--- config.mk ---
export PLATFORM = asap7
export DESIGN_NAME = mult_share_ctrl
export DESIGN_NICKNAME = d
export VERILOG_FILES = /design/src/rtl/mult_ctrl_pkg.sv /design/src/rtl/mult_share_ctrl_mul.sv /design/src/rtl/mult_share_ctrl.sv
export SDC_FILE = /design/constraint.sdc
export NUM_CORES = 1
export LEC_CHECK = 0
export BUFFER_PORTS_ARGS = -buffer_cell BUFx2_ASAP7_75t_R
export CAP_MARGIN = 40
export CORE_MARGIN = 1.5
export CORE_UTILIZATION = 30
export CORNER = WC
export DETAILED_ROUTE_END_ITERATION = 12
export GPL_ROUTABILITY_DRIVEN = 0
export SYNTH_ARGS = -nofsm -noshare
export SYNTH_HDL_FRONTEND = slang
export SYNTH_HIERARCHICAL = 1
export SYNTH_MINIMUM_KEEP_SIZE = 0
export SYNTH_SLANG_ARGS = --single-unit
--- constraint.sdc ---
# times in ps, capacitances in fF
create_clock -name clk -period 1460 [get_ports clk]
set_input_delay 292 -clock clk [delete_from_list [all_inputs] [get_ports clk]]
set_output_delay 292 -clock clk [all_outputs]
set_load 1 [all_outputs]
--- src/rtl/mult_ctrl_pkg.sv ---
// Shared definitions for the shared-multiplier controller: FSM encoding,
// port count and the registered per-request control fields.
package mult_ctrl_pkg;

    localparam int NUM_PORTS = 2;

    localparam logic [1:0] S_IDLE = 2'd0;
    localparam logic [1:0] S_LO   = 2'd1;
    localparam logic [1:0] S_HI   = 2'd2;
    localparam logic [1:0] S_DONE = 2'd3;

    // Control captured at accept time; operands are held separately since
    // their width depends on the instance parameter N.
    typedef struct packed {
        logic owner;
        logic sgn;
        logic full;
    } req_ctl_t;

endpackage

--- src/rtl/mult_share_ctrl_mul.sv ---
// Combinational N x N multiplier returning one half of the 2N-bit product.
// HiLo selects the half, Signed selects two's-complement operands.
module mult_share_ctrl_mul #(
    parameter int N = 8
) (
    input  logic [N-1:0] X,
    input  logic [N-1:0] Y,
    input  logic         HiLo,
    input  logic         Signed,
    output logic [N-1:0] Out
);

    // Extending straight to 2N bits gives the same low 2N product bits as an
    // (N+1)-bit signed multiply, and leaves no unused upper product bits.
    logic [2*N-1:0] xe, ye, prod;

    // Operand extension and product half select
    always_comb begin
        xe   = Signed ? {{N{X[N-1]}}, X} : {{N{1'b0}}, X};
        ye   = Signed ? {{N{Y[N-1]}}, Y} : {{N{1'b0}}, Y};
        prod = xe * ye;
        Out  = HiLo ? prod[2*N-1:N] : prod[N-1:0];
    end

endmodule

--- src/rtl/mult_share_ctrl.sv ---
// Two-port round-robin front end for a single shared multiplier. Each request
// takes one cycle for the low half and, if requested, one for the high half,
// then holds the result until the owning port accepts it.
module mult_share_ctrl
    import mult_ctrl_pkg::*;
#(
    parameter int N       = 8,
    parameter int RR_INIT = 1
) (
    input  logic                 clk,
    input  logic                 rst,
    input  logic [NUM_PORTS-1:0] in_valid,
    output logic [NUM_PORTS-1:0] in_ready,
    input  logic [N-1:0]         in_x0,
    input  logic [N-1:0]         in_y0,
    input  logic [N-1:0]         in_x1,
    input  logic [N-1:0]         in_y1,
    input  logic [NUM_PORTS-1:0] in_signed,
    input  logic [NUM_PORTS-1:0] in_full,
    output logic [NUM_PORTS-1:0] out_valid,
    input  logic [NUM_PORTS-1:0] out_ready,
    output logic [N-1:0]         out_lo,
    output logic [N-1:0]         out_hi,
    output logic                 busy
);

    logic [1:0]   state;
    logic         last_served;
    req_ctl_t     ctl;
    logic [N-1:0] x_r, y_r, lo_reg, hi_reg, mul_out;
    logic         gnt_vld, gnt, accept;

    // Grant: lone requester wins; on a tie the port not served last wins
    always_comb begin
        gnt_vld = |in_valid;
        gnt     = 1'b0;
        if (in_valid == 2'b11) gnt = ~last_served;
        else                   gnt = in_valid[1];
    end

    // in_ready is held low while reset is asserted even if requests are present
    assign in_ready = (!rst && state == S_IDLE && gnt_vld) ? (gnt ? 2'b10 : 2'b01) : 2'b00;
    assign accept   = |(in_valid & in_ready);
    assign busy     = (state != S_IDLE);

    mult_share_ctrl_mul #(.N(N)) u_mul (
        .X      (x_r),
        .Y      (y_r),
        .HiLo   (state == S_HI),
        .Signed (ctl.sgn),
        .Out    (mul_out)
    );

    // Request FSM: capture on accept, low half, optional high half, hold result
    always_ff @(posedge clk or posedge rst) begin
        if (rst) begin
            state       <= S_IDLE;
            last_served <= 1'(RR_INIT);
            ctl         <= '0;
            x_r         <= '0;
            y_r         <= '0;
            lo_reg      <= '0;
            hi_reg      <= '0;
        end else begin
            case (state)
                S_IDLE: if (accept) begin
                    ctl   <= '{owner: gnt, sgn: in_signed[gnt], full: in_full[gnt]};
                    x_r   <= gnt ? in_x1 : in_x0;
                    y_r   <= gnt ? in_y1 : in_y0;
                    state <= S_LO;
                end
                S_LO: begin
                    lo_reg <= mul_out;
                    state  <= ctl.full ? S_HI : S_DONE;
                end
                S_HI: begin
                    hi_reg <= mul_out;
                    state  <= S_DONE;
                end
                S_DONE: if (out_ready[ctl.owner]) begin
                    last_served <= ctl.owner;
                    state       <= S_IDLE;
                end
                default: state <= S_IDLE;
            endcase
        end
    end

    // Result bus is driven only in DONE; a lo-only request reports hi as zero
    assign out_valid = (state == S_DONE) ? (ctl.owner ? 2'b10 : 2'b01) : 2'b00;
    assign out_lo    = (state == S_DONE) ? lo_reg : '0;
    assign out_hi    = (state == S_DONE && ctl.full) ? hi_reg : '0;

endmodule

Yosys cells after proc, flatten, opt, wreduce, memory -nomap -nowiden. Index checks and enable logic that the tools add are counted.

Output and inout bits: 21. Word-level logic and storage cells: 53. Register bits: 38.

Multipliers: 1. Reductions and logical operators: 11. Muxes and demuxes: 22. Eq/ne operators: 6. Bitwise gates (word level): 2. Magnitude comparators: 2.

Operators by type and width (count): $mux 8 (5); $mux 16 (2); $mul 16x16->16 (1); $mux 2 (6); $mux 1 (8); $pmux 2 s4 (1); $eq 2x2->1 const B (3); $reduce_and 2->1 (3); $lt 1x2->1 const B (2); $ne 2x2->1 const B (2); $reduce_or 2->1 (2); $logic_and 1x1->1 (3); $and 2x2->2 (1); $eq 2x1->1 const B (1); $logic_not 2->1 (1); $reduce_bool 2->1 (1); $logic_not 1->1 (1); $not 1->1 (1).

Depth between registers and ports, before layout. Gate-level depths: netlist (run 1).

Depth in word-level cells: 8. Gate-level depth with buffers: 27. Gate-level depth less buffers: 23.

Modules after synthesis. The synthesis (run 1) kept the hierarchy.

Modules (own cells, without submodules): mult_share_ctrl_mul (cells an instance 481, sequential area each 0.000 µm², area an instance 53.786 µm², instances 1); mult_share_ctrl (cells an instance 207, sequential area each 14.405 µm², area an instance 31.347 µm², instances 1).

Worst setup path after synthesis (run 1). OpenSTA, ideal clock, no wires.

Path kind: flip-flop to flip-flop. Start: register x_r[2]. End: register lo_reg[6]. Data required time: 1425.8 ps. Path slack: 140.1 ps. Cell stages (with the launch flop): 25. Arrival: 1285.7 ps. Buffers on the path: 3. Clock period less this slack: 1319.9 ps. Cells stage by stage: DFFASRHQNx1 -> INVx1 -> BUFx2 -> BUFx2 -> BUFx2 -> AND2x2 -> FAx1 -> XOR2x2 -> AND2x2 -> FAx1 -> XOR2x2 -> FAx1 -> AND2x2 -> OA21x2 -> INVx1 -> FAx1 -> MAJx2 -> MAJx2 -> MAJx2 -> MAJx2 -> MAJx2 -> MAJx2 -> XNOR2x2 -> AO21x1 -> OA21x2.

Word-level cells in the longest chain between the ends: 3.

RTL lines: start, declared (line mult_share_ctrl.sv:30) `logic [N-1:0] x_r, y_r, lo_reg, hi_reg, mul_out;`; start signal, assigned (line mult_share_ctrl.sv:68) `x_r <= gnt ? in_x1 : in_x0;`; $mux 16 (line mult_share_ctrl_mul.sv:19) `xe = Signed ? {{N{X[N-1]}}, X} : {{N{1'b0}}, X};`; $mul 16x16->16 (line mult_share_ctrl_mul.sv:21) `prod = xe * ye;`; $mux 8 (line mult_share_ctrl_mul.sv:22) `Out = HiLo ? prod[2*N-1:N] : prod[N-1:0];`; net mul_out[6] (line mult_share_ctrl.sv:30); end signal, assigned (line mult_share_ctrl.sv:73) `lo_reg <= mul_out;`; end, declared (line mult_share_ctrl.sv:30).

The timed path passes the listed nets, and every way through them passes these cells. A chain may end at the register's enable or synchronous reset.

Final worst setup path (run 1).
Start: register x_r[1]. End: register lo_reg[6].

The elaborated chain is that of the path after synthesis.

==> results of run 1 <==
-- final cells by class --
type / count / area (µm²)
Clock inverter: 1 / 0.07290
Clock buffer: 7 / 0.9185
Multi-Input combinational cell: 494 / 61.80
Tap cell: 122 / 3.558
Fill cell: 1344 / 184.1
Sequential cell: 38 / 14.41
Tie cell: 38 / 1.662
Inverter: 105 / 4.622
Timing Repair Buffer: 75 / 5.468
-- cell usage in the layout (no fill, tap or decap), types with 5 or more instances in the layout --
cell type and count:
OR2x2 7, AO21x1 12, FAx1 60, TIEHIx1 38, OA211x2 21, AND2x2 85, XOR2x2 23, XNOR2x1 7
MAJx2 19, AOI21x1 26, DFFASRHQNx1 38, BUFx2 75, AND3x1 22, AND4x1 5, NOR2x1 35, OAI21x1 8
XNOR2x2 53, AOI211x1 18, BUFx4 5, OA21x2 28, INVx1 103, NAND2x1 38, OR3x1 11
-- routing by layer --
metal	global-route usage	part of all wire	wire length, µm	vias to the layer above
M3	0.09508	0.46	737	251
M1	-	-	-	2114
M5	0.006438	0.026	42	0
M6	0	0	0	0
M2	0.1319	0.43	685	3181
M4	0.01307	0.079	126	41
M7	0	0	0	-
-- final timing paths --
kind,slack [ps],from,depth (start not counted),endpoint
setup / recovery,131,x_r[1]$_DFFE_PP0P_,21,lo_reg[6]$_DFFE_PP0P_
hold / removal,83,y_r[7]$_DFFE_PP0P_,1,y_r[7]$_DFFE_PP0P_
setup reg to reg,131,x_r[1]$_DFFE_PP0P_,21,lo_reg[6]$_DFFE_PP0P_
hold reg to reg,83,y_r[7]$_DFFE_PP0P_,1,y_r[7]$_DFFE_PP0P_
max in group asynchronous,1067,rst,2,last_served$_DFFE_PP1P_
min in group asynchronous,281,rst,2,ctl[2]$_DFFE_PP0P_
-- kinds of logic (layout without fill, tap and decap cells) --
kind of cell / after synthesis / count (layout) / synth area share
DFF: 38 / 38 / 0.1692
other: 1 / 38 / 0.0005138
buffers and inverters: 155 / 188 / 0.1043
adders and majority gates: 79 / 79 / 0.1731
xor gates and xnor gates: 84 / 84 / 0.1596
and+or+nand+nor: 209 / 209 / 0.2202
AOI/OAI and AO/OA: 122 / 122 / 0.1730
-- per-stage QoR --
stage	utilization	setup slack, ps	hold WS, ps	cells
finish	0.3345	131.0	83.10	880
floorplan	-	140.1	81.10	725
global placement	0.3309	137.4	83.63	872
detailed placement	0.3309	130.7	84.50	872
global route	0.3345	62.23	86.09	880
CTS	0.3345	129.2	84.20	880
==> key figures, run 1 <==
Clock tree
  – H-tree depth: 2
  – Clock Pin Slew Worst Setup and Hold Paths: 34 ps
  – CTS root buffer: BUFx4
  – Post-CTS Setup Bufs: 0
  – # hold bufs at CTS: 0
  – Worst skew pair latency: 81 ps
  – PostCTS Resize Cnt: 0
  – Inserted Clock Buffers: 5
  – Clock Path Buffers: 2
  – CTS sink count: 38
  – CTS tree: built

STA
  – RSZ-0062 raised after global routing: false
  – # setup viols final: 0
  – Skew final: 5.505 ps
  – Actual slew at the worst max-slew pin: 261.6 ps
  – Tmin final: 1329 ps
  – Final hold vios: 0
  – FMAX: 0.7524 GHz
  – Fin. max-slew vios: 0
  – Setup_tns: 0 ps
  – Relative slew slack: 0.1825
  – Fin crit share: 0.9103

Worst setup path
  – Most frequent CP cell: MAJx2
  – Buf/Inv on CP: 4
  – Critical path class: flop to flop
  – Worst EP arrival: 1383 ps
  – Critical path's slowest cell: FAx1
  – Crit path largest cell delay: 140 ps
  – Critical Path RT: 1514 ps
  – Crit path capture type: flop
  – Crit path max fanout: 13
  – CP startpoint kind: flop
  – Cells along the critical path: INVx1, BUFx2, AND2x2, XNOR2x2, XNOR2x2, FAx1, NOR2x1, FAx1, INVx1, FAx1, INVx1, FAx1, MAJx2, MAJx2, MAJx2, MAJx2, MAJx2, MAJx2, XNOR2x2, AO21x1, OA21x2
  – Critical path's top delay family: adder cells

Flow run
  – Max cap viols: 0

Logic synthesis
  – Top post-synthesis cells by count: 104 x INVx1, 85 x AND2x2, 60 x FAx1
  – Top-count cell post-synth: INVx1
  – Unique masters post-synth: 40
  – Ys flop type: DFFASRHQNx1
  – Post-synth top area cell: DFFASRHQNx1
  – Mapped Avg Cell Area: 0.1237 µm²
  – Synthesized cell area: 85.13 µm²
  – FF+latch count, synth: 38
  – Synth area leaders: DFFASRHQNx1 17%, FAx1 14%, XNOR2x2 10%
  – Sequential area share after synthesis: 0.1692
  – Post-Syn Instances: 688
  – Yosys top cell area share: 0.1692
  – Fraction of registers with async set/reset: 1.000
  – Ys Warns: 33

Place
  – PortBufs: 62
  – Placed cell area: 91.52 µm²
  – DP Wirelength: 1.327 mm

Detailed routing
  – Vias per cell: 6.349
  – Antenna viol nets, final: 0
  – Post-route DRC: 0
  – Via count: 5587
  – DR iter-0 viols: 171
  – Routed len/inst: 1.809 µm
  – Routed wire length: 1.592 mm
  – 1st-pass router iterations: 4

Layout
  – Share of layout cells above drive strength 1: 0.4301
  – Final Cell Area: 92.51 µm²
  – Ant. Diodes: 0
  – Fin nets: 859
  – Synth-to-Final Area Change: 8.665%

Global route
  – Total track usage: 0.05058
  – Number of global-route vias before repair: 5331
  – First-pass GRT wire length: 2.656 mm
  – Largest net degree at the start of global routing: 39
  – Global route overflow: 0

Floorplan
  – Die width: 19.85 µm
  – Initial Util: 0.3078
  – IO Pins: 63
  – Die Y: 19.85 µm
  – # rows: 61
  – Die area: 393.8 µm²
  – CORE AREA: 276.6 µm²

Min path
  – Hold Path Class: flop to flop

Status
  – Status: finished clean
Power of run 1 is not shown: default switching activity piles up to over one toggle a cycle in this logic, so the estimate is an artifact.
==> run 2, diff against run 1 <==
--- a/config.mk
+++ b/config.mk
@@ -12,6 +12,7 @@
 export CORNER = WC
 export DETAILED_ROUTE_END_ITERATION = 12
 export GPL_ROUTABILITY_DRIVEN = 0
+export PLACE_DENSITY = 0.54
 export SYNTH_ARGS = -nofsm -noshare
 export SYNTH_HDL_FRONTEND = slang
 export SYNTH_HIERARCHICAL = 1
==> run 2 against run 1 <==
  * Sequential cell count unchanged
  * Clock skew up 0.25 ps
  * Critical path depth stayed put
  * Critical endpoint is now hi_reg[6]$_DFFE_PP0P_
  * Core utilization stayed put
  * Non-clock buffer count rose by 1
==> key figures, run 2 (synthesis gave the netlist of run 1 again) <==
Global route
  – Largest net degree at the start of global routing: 39
  – Total track usage: 0.05207
  – Global route overflow: 0
  – First-pass GRT wire length: 2.730 mm
  – Number of global-route vias before repair: 5345

Place
  – Placed cell area: 91.59 µm²
  – DP Wirelength: 1.372 mm
  – PortBufs: 62

STA
  – Relative slew slack: 0.1821
  – RSZ-0062 raised after global routing: false
  – Setup_tns: 0 ps
  – # setup viols final: 0
  – Tmin final: 1334 ps
  – Final hold vios: 0
  – Actual slew at the worst max-slew pin: 261.7 ps
  – Skew final: 5.759 ps
  – FMAX: 0.7493 GHz
  – Fin. max-slew vios: 0
  – Fin crit share: 0.9140

Layout
  – Fillers: 1377
  – Final Cell Area: 92.51 µm²
  – Synth-to-Final Area Change: 8.665%
  – Final core utilization: 0.3345
  – Ant. Diodes: 0
  – Commonest non-fill, non-tap cell in the layout: INVx1
  – Most frequent cells in the layout: 103 x INVx1, 85 x AND2x2, 76 x BUFx2
  – Share of layout cells above drive strength 1: 0.4301
  – Fin nets: 860

Status
  – Status: finished clean

Worst setup path
  – Crit path largest cell delay: 113 ps
  – Cells along the critical path: INVx1, AND2x2, FAx1, XOR2x2, AND2x2, FAx1, XOR2x2, FAx1, AND2x2, OA21x2, INVx1, FAx1, MAJx2, MAJx2, MAJx2, MAJx2, MAJx2, MAJx2, XNOR2x2, AO21x1, OA21x2
  – Critical path class: flop to flop
  – Worst EP arrival: 1387 ps
  – Crit path max fanout: 13
  – Critical path's top delay family: adder cells
  – Most frequent CP cell: MAJx2
  – Buf/Inv on CP: 2
  – Crit path capture type: flop
  – Critical path's slowest cell: FAx1
  – Critical Path RT: 1513 ps
  – CP startpoint kind: flop

Clock tree
  – CTS tree: built
  – Clock Pin Slew Worst Setup and Hold Paths: 35 ps
  – Worst skew pair latency: 81 ps
  – CTS root buffer: BUFx4
  – PostCTS Resize Cnt: 0
  – # hold bufs at CTS: 0
  – Post-CTS Setup Bufs: 0
  – Clock Path Buffers: 2
  – CTS sink count: 38
  – H-tree depth: 2
  – Inserted Clock Buffers: 5

Detailed routing
  – Via count: 5554
  – WL M2: 743 µm
  – Vias per cell: 6.311
  – Routed wire length: 1.637 mm
  – M4 wire length: 99 µm
  – 1st-pass router iterations: 4
  – Antenna viol nets, final: 0
  – Post-route DRC: 0
  – Wire length on M3: 740 µm
  – DR iter-0 viols: 193
  – Routed len/inst: 1.860 µm

Floorplan
  – Die Y: 19.85 µm
  – Initial Util: 0.3078
  – CORE AREA: 276.6 µm²
  – Die area: 393.8 µm²
  – Die width: 19.85 µm
  – IO Pins: 63
  – # rows: 61

Flow run
  – Max cap viols: 0

Min path
  – Hold Path Class: flop to flop
-- run 2: cell count changes in the layout (fill, tap and decap cells not counted) --
cell,previous run,this run
BUFx2,75,76
INVx3,1,0
-- run 2: area by class of cell --
| type | instances | area (µm²) | share of cell area |
|---|---|---|---|
| tie | 38 | 1.662 | 0.01797 |
| inverter | 105 | 4.622 | 0.04996 |
| sequential | 38 | 14.41 | 0.1557 |
| tap | 122 | 3.558 | 0.03846 |
| clock buffer | 7 | 0.9185 | 0.009929 |
| multi-input combinational | 494 | 61.80 | 0.6681 |
| timing repair buffer | 76 | 5.540 | 0.05989 |
-- run 2: path summary, 6_finish.rpt --
| path | startpoint | endpoint | cells after the start | slack (ps) |
|---|---|---|---|---|
| setup / recovery | y_r[1]$_DFFE_PP0P_ | hi_reg[6]$_DFFE_PP0P_ | 21 | 126 |
| hold / removal | x_r[5]$_DFFE_PP0P_ | x_r[5]$_DFFE_PP0P_ | 1 | 83 |
| hold reg to reg | x_r[5]$_DFFE_PP0P_ | x_r[5]$_DFFE_PP0P_ | 1 | 83 |
| min in group asynchronous | rst | ctl[0]$_DFFE_PP0P_ | 2 | 280 |
| max in group asynchronous | rst | last_served$_DFFE_PP1P_ | 2 | 1068 |
| setup reg to reg | y_r[1]$_DFFE_PP0P_ | hi_reg[6]$_DFFE_PP0P_ | 21 | 126 |
-- run 2: metrics by stage --
| stage | hold WS [ps] | setup slack (ps) | instances |
|---|---|---|---|
| floorplan | 81.10 | 140.1 | 725 |
| CTS | 84.68 | 117.0 | 880 |
| global placement | 83.71 | 136.5 | 873 |
| global route | 86.93 | 64.90 | 880 |
| finish | 83.46 | 125.5 | 880 |
| detailed placement | 85.02 | 121.2 | 873 |
-- run 2: layer usage --
| layer | vias to the layer above | track usage |
|---|---|---|
| M6 | 0 | 0 |
| M1 | 2118 | - |
| M4 | 43 | 0.01238 |
| M7 | - | 0 |
| M3 | 209 | 0.09646 |
| M5 | 2 | 0.008307 |
| M2 | 3182 | 0.1369 |
Power of run 2 is left out for the same reason.
==> run 3, diff against run 2 <==
--- a/config.mk
+++ b/config.mk
@@ -5,14 +5,15 @@
 export SDC_FILE = /design/constraint.sdc
 export NUM_CORES = 1
 export LEC_CHECK = 0
-export BUFFER_PORTS_ARGS = -buffer_cell BUFx2_ASAP7_75t_R
 export CAP_MARGIN = 40
 export CORE_MARGIN = 1.5
 export CORE_UTILIZATION = 30
 export CORNER = WC
 export DETAILED_ROUTE_END_ITERATION = 12
+export DONT_BUFFER_PORTS = 1
 export GPL_ROUTABILITY_DRIVEN = 0
-export PLACE_DENSITY = 0.54
+export HOLD_SLACK_MARGIN = 8.0
+export PLACE_DENSITY = 0.52
 export SYNTH_ARGS = -nofsm -noshare
 export SYNTH_HDL_FRONTEND = slang
 export SYNTH_HIERARCHICAL = 1
==> run 3 against run 2 <==
  * Count of clock-buffer cells in the layout unchanged
  * Non-clock buffer count decreased by 60
  * First-iteration DRC count decreased by 9.3%
  * Largest cell class unchanged
==> key figures, run 3 (synthesis gave the netlist of run 1 again) <==
Layout
  – Fin nets: 800
  – Commonest non-fill, non-tap cell in the layout: INVx1
  – Ant. Diodes: 0
  – Most frequent cells in the layout: 103 x INVx1, 85 x AND2x2, 60 x FAx1
  – Synth-to-Final Area Change: 3.613%
  – Share of layout cells above drive strength 1: 0.3820

Floorplan
  – Die width: 19.85 µm
  – IO Pins: 63
  – Initial Util: 0.3078
  – Die Y: 19.85 µm
  – CORE AREA: 276.6 µm²
  – Die area: 393.8 µm²
  – # rows: 61

Place
  – PortBufs: 0
  – DP Wirelength: 1.357 mm

Worst setup path
  – Reg-to-reg setup timing slack: 124 ps
  – Critical Path RT: 1513 ps
  – Crit path capture type: flop
  – Critical path class: flop to flop
  – Crit path max fanout: 17
  – Reg-to-reg endpoint: hi_reg[6]$_DFFE_PP0P_
  – Reg-to-Reg Start: x_r[2]$_DFFE_PP0P_
  – CP startpoint kind: flop
  – R2R cell count: 21
  – Worst EP arrival: 1389 ps

Detailed routing
  – Via count: 5242
  – DR iter-0 viols: 175
  – Post-route DRC: 0
  – Antenna viol nets, final: 0
  – Routed len/inst: 1.945 µm
  – Routed wire length: 1.597 mm
  – 1st-pass router iterations: 4
  – Vias per cell: 6.385

STA
  – Actual slew at the worst max-slew pin: 236.5 ps
  – Skew final: 6.096 ps
  – Fin. max-slew vios: 0
  – # setup viols final: 0
  – Final hold vios: 0
  – Setup_tns: 0 ps
  – FMAX: 0.7484 GHz
  – Fin crit share: 0.9152
  – Tmin final: 1336 ps
  – Relative slew slack: 0.2611
  – RSZ-0062 raised after global routing: false

Clock tree
  – Clock Pin Slew Worst Setup and Hold Paths: 34 ps
  – Worst skew pair latency: 82 ps
  – Post-CTS Setup Bufs: 0
  – CTS root buffer: BUFx4
  – PostCTS Resize Cnt: 0
  – H-tree depth: 2
  – CTS sink count: 38
  – CTS tree: built
  – Inserted Clock Buffers: 5
  – # hold bufs at CTS: 0
  – Clock Path Buffers: 2

Min path
  – Worst hold start: y_r[1]$_DFFE_PP0P_
  – Hold Path Class: flop to flop
  – Hold EP: y_r[1]$_DFFE_PP0P_
  – Min-Delay Path Depth: 1

Status
  – Status: finished clean

Global route
  – First-pass GRT wire length: 2.578 mm
  – Number of global-route vias before repair: 4919
  – Global route overflow: 0
  – Largest net degree at the start of global routing: 26
  – Total track usage: 0.05003

Flow run
  – Max cap viols: 0
-- run 3: how the worst max path moves through the flow --
| stage | end | slack, ps | from |
|---|---|---|---|
| floorplan | lo_reg[6]$_DFFE_PP0P_ | 140 | x_r[2]$_DFFE_PP0P_ |
| global placement | hi_reg[6]$_DFFE_PP0P_ | 130 | x_r[5]$_DFFE_PP0P_ |
| detailed placement | hi_reg[6]$_DFFE_PP0P_ | 118 | x_r[5]$_DFFE_PP0P_ |
| CTS | hi_reg[6]$_DFFE_PP0P_ | 115 | x_r[5]$_DFFE_PP0P_ |
| global route | hi_reg[6]$_DFFE_PP0P_ | 60 | x_r[5]$_DFFE_PP0P_ |
| finish | hi_reg[6]$_DFFE_PP0P_ | 124 | x_r[2]$_DFFE_PP0P_ |
-- run 3: cell type report --
cell class,instances,area (µm²)
Clock buffer,7,0.8894
Clock inverter,1,0.08748
Fill cell,1361,188.4
Inverter,105,4.622
Multi-Input combinational cell,494,61.80
Sequential cell,38,14.41
Tap cell,122,3.558
Tie cell,38,1.662
Timing Repair Buffer,16,1.181
-- run 3: per-layer routing --
| layer | wire length, µm | vias to the layer above | track usage |
|---|---|---|---|
| M4 | 104 | 45 | 0.01188 |
| M1 | - | 1998 | - |
| M7 | 0 | - | 0 |
| M3 | 737 | 197 | 0.09316 |
| M2 | 700 | 3002 | 0.1313 |
| M5 | 55 | 0 | 0.007684 |
| M6 | 0 | 0 | 0 |
-- run 3: worst max-delay path, cell delays in order, from the launching register on --
cell and delay (ps):
DFFASRHQNx1 103, INVx1 68, BUFx2 93, AND2x2 53, FAx1 58, INVx1 29, FAx1 108, XOR2x2 73
AND3x1 51, NOR2x1 32, FAx1 64, INVx1 30, FAx1 137, MAJx2 68, MAJx2 47, MAJx2 45
MAJx2 48, MAJx2 45, MAJx2 44, XNOR2x2 44, AO21x1 30, OA21x2 33
-- run 3: metrics by stage --
step / setup slack, ps / instance area, µm² / cells / hold WS (ps) / util
after floorplan: 140.1 / 86.75 / 725 / 81.10 / -
after global placement: 130.1 / 87.23 / 813 / 83.68 / 0.3154
after detailed placement: 117.8 / 87.23 / 813 / 84.52 / 0.3154
after CTS: 115.0 / 88.21 / 821 / 84.25 / 0.3189
after global routing: 60.09 / 88.21 / 821 / 86.16 / 0.3189
final: 123.8 / 88.21 / 821 / 83.16 / 0.3189
Power of run 3 is left out for the same reason.
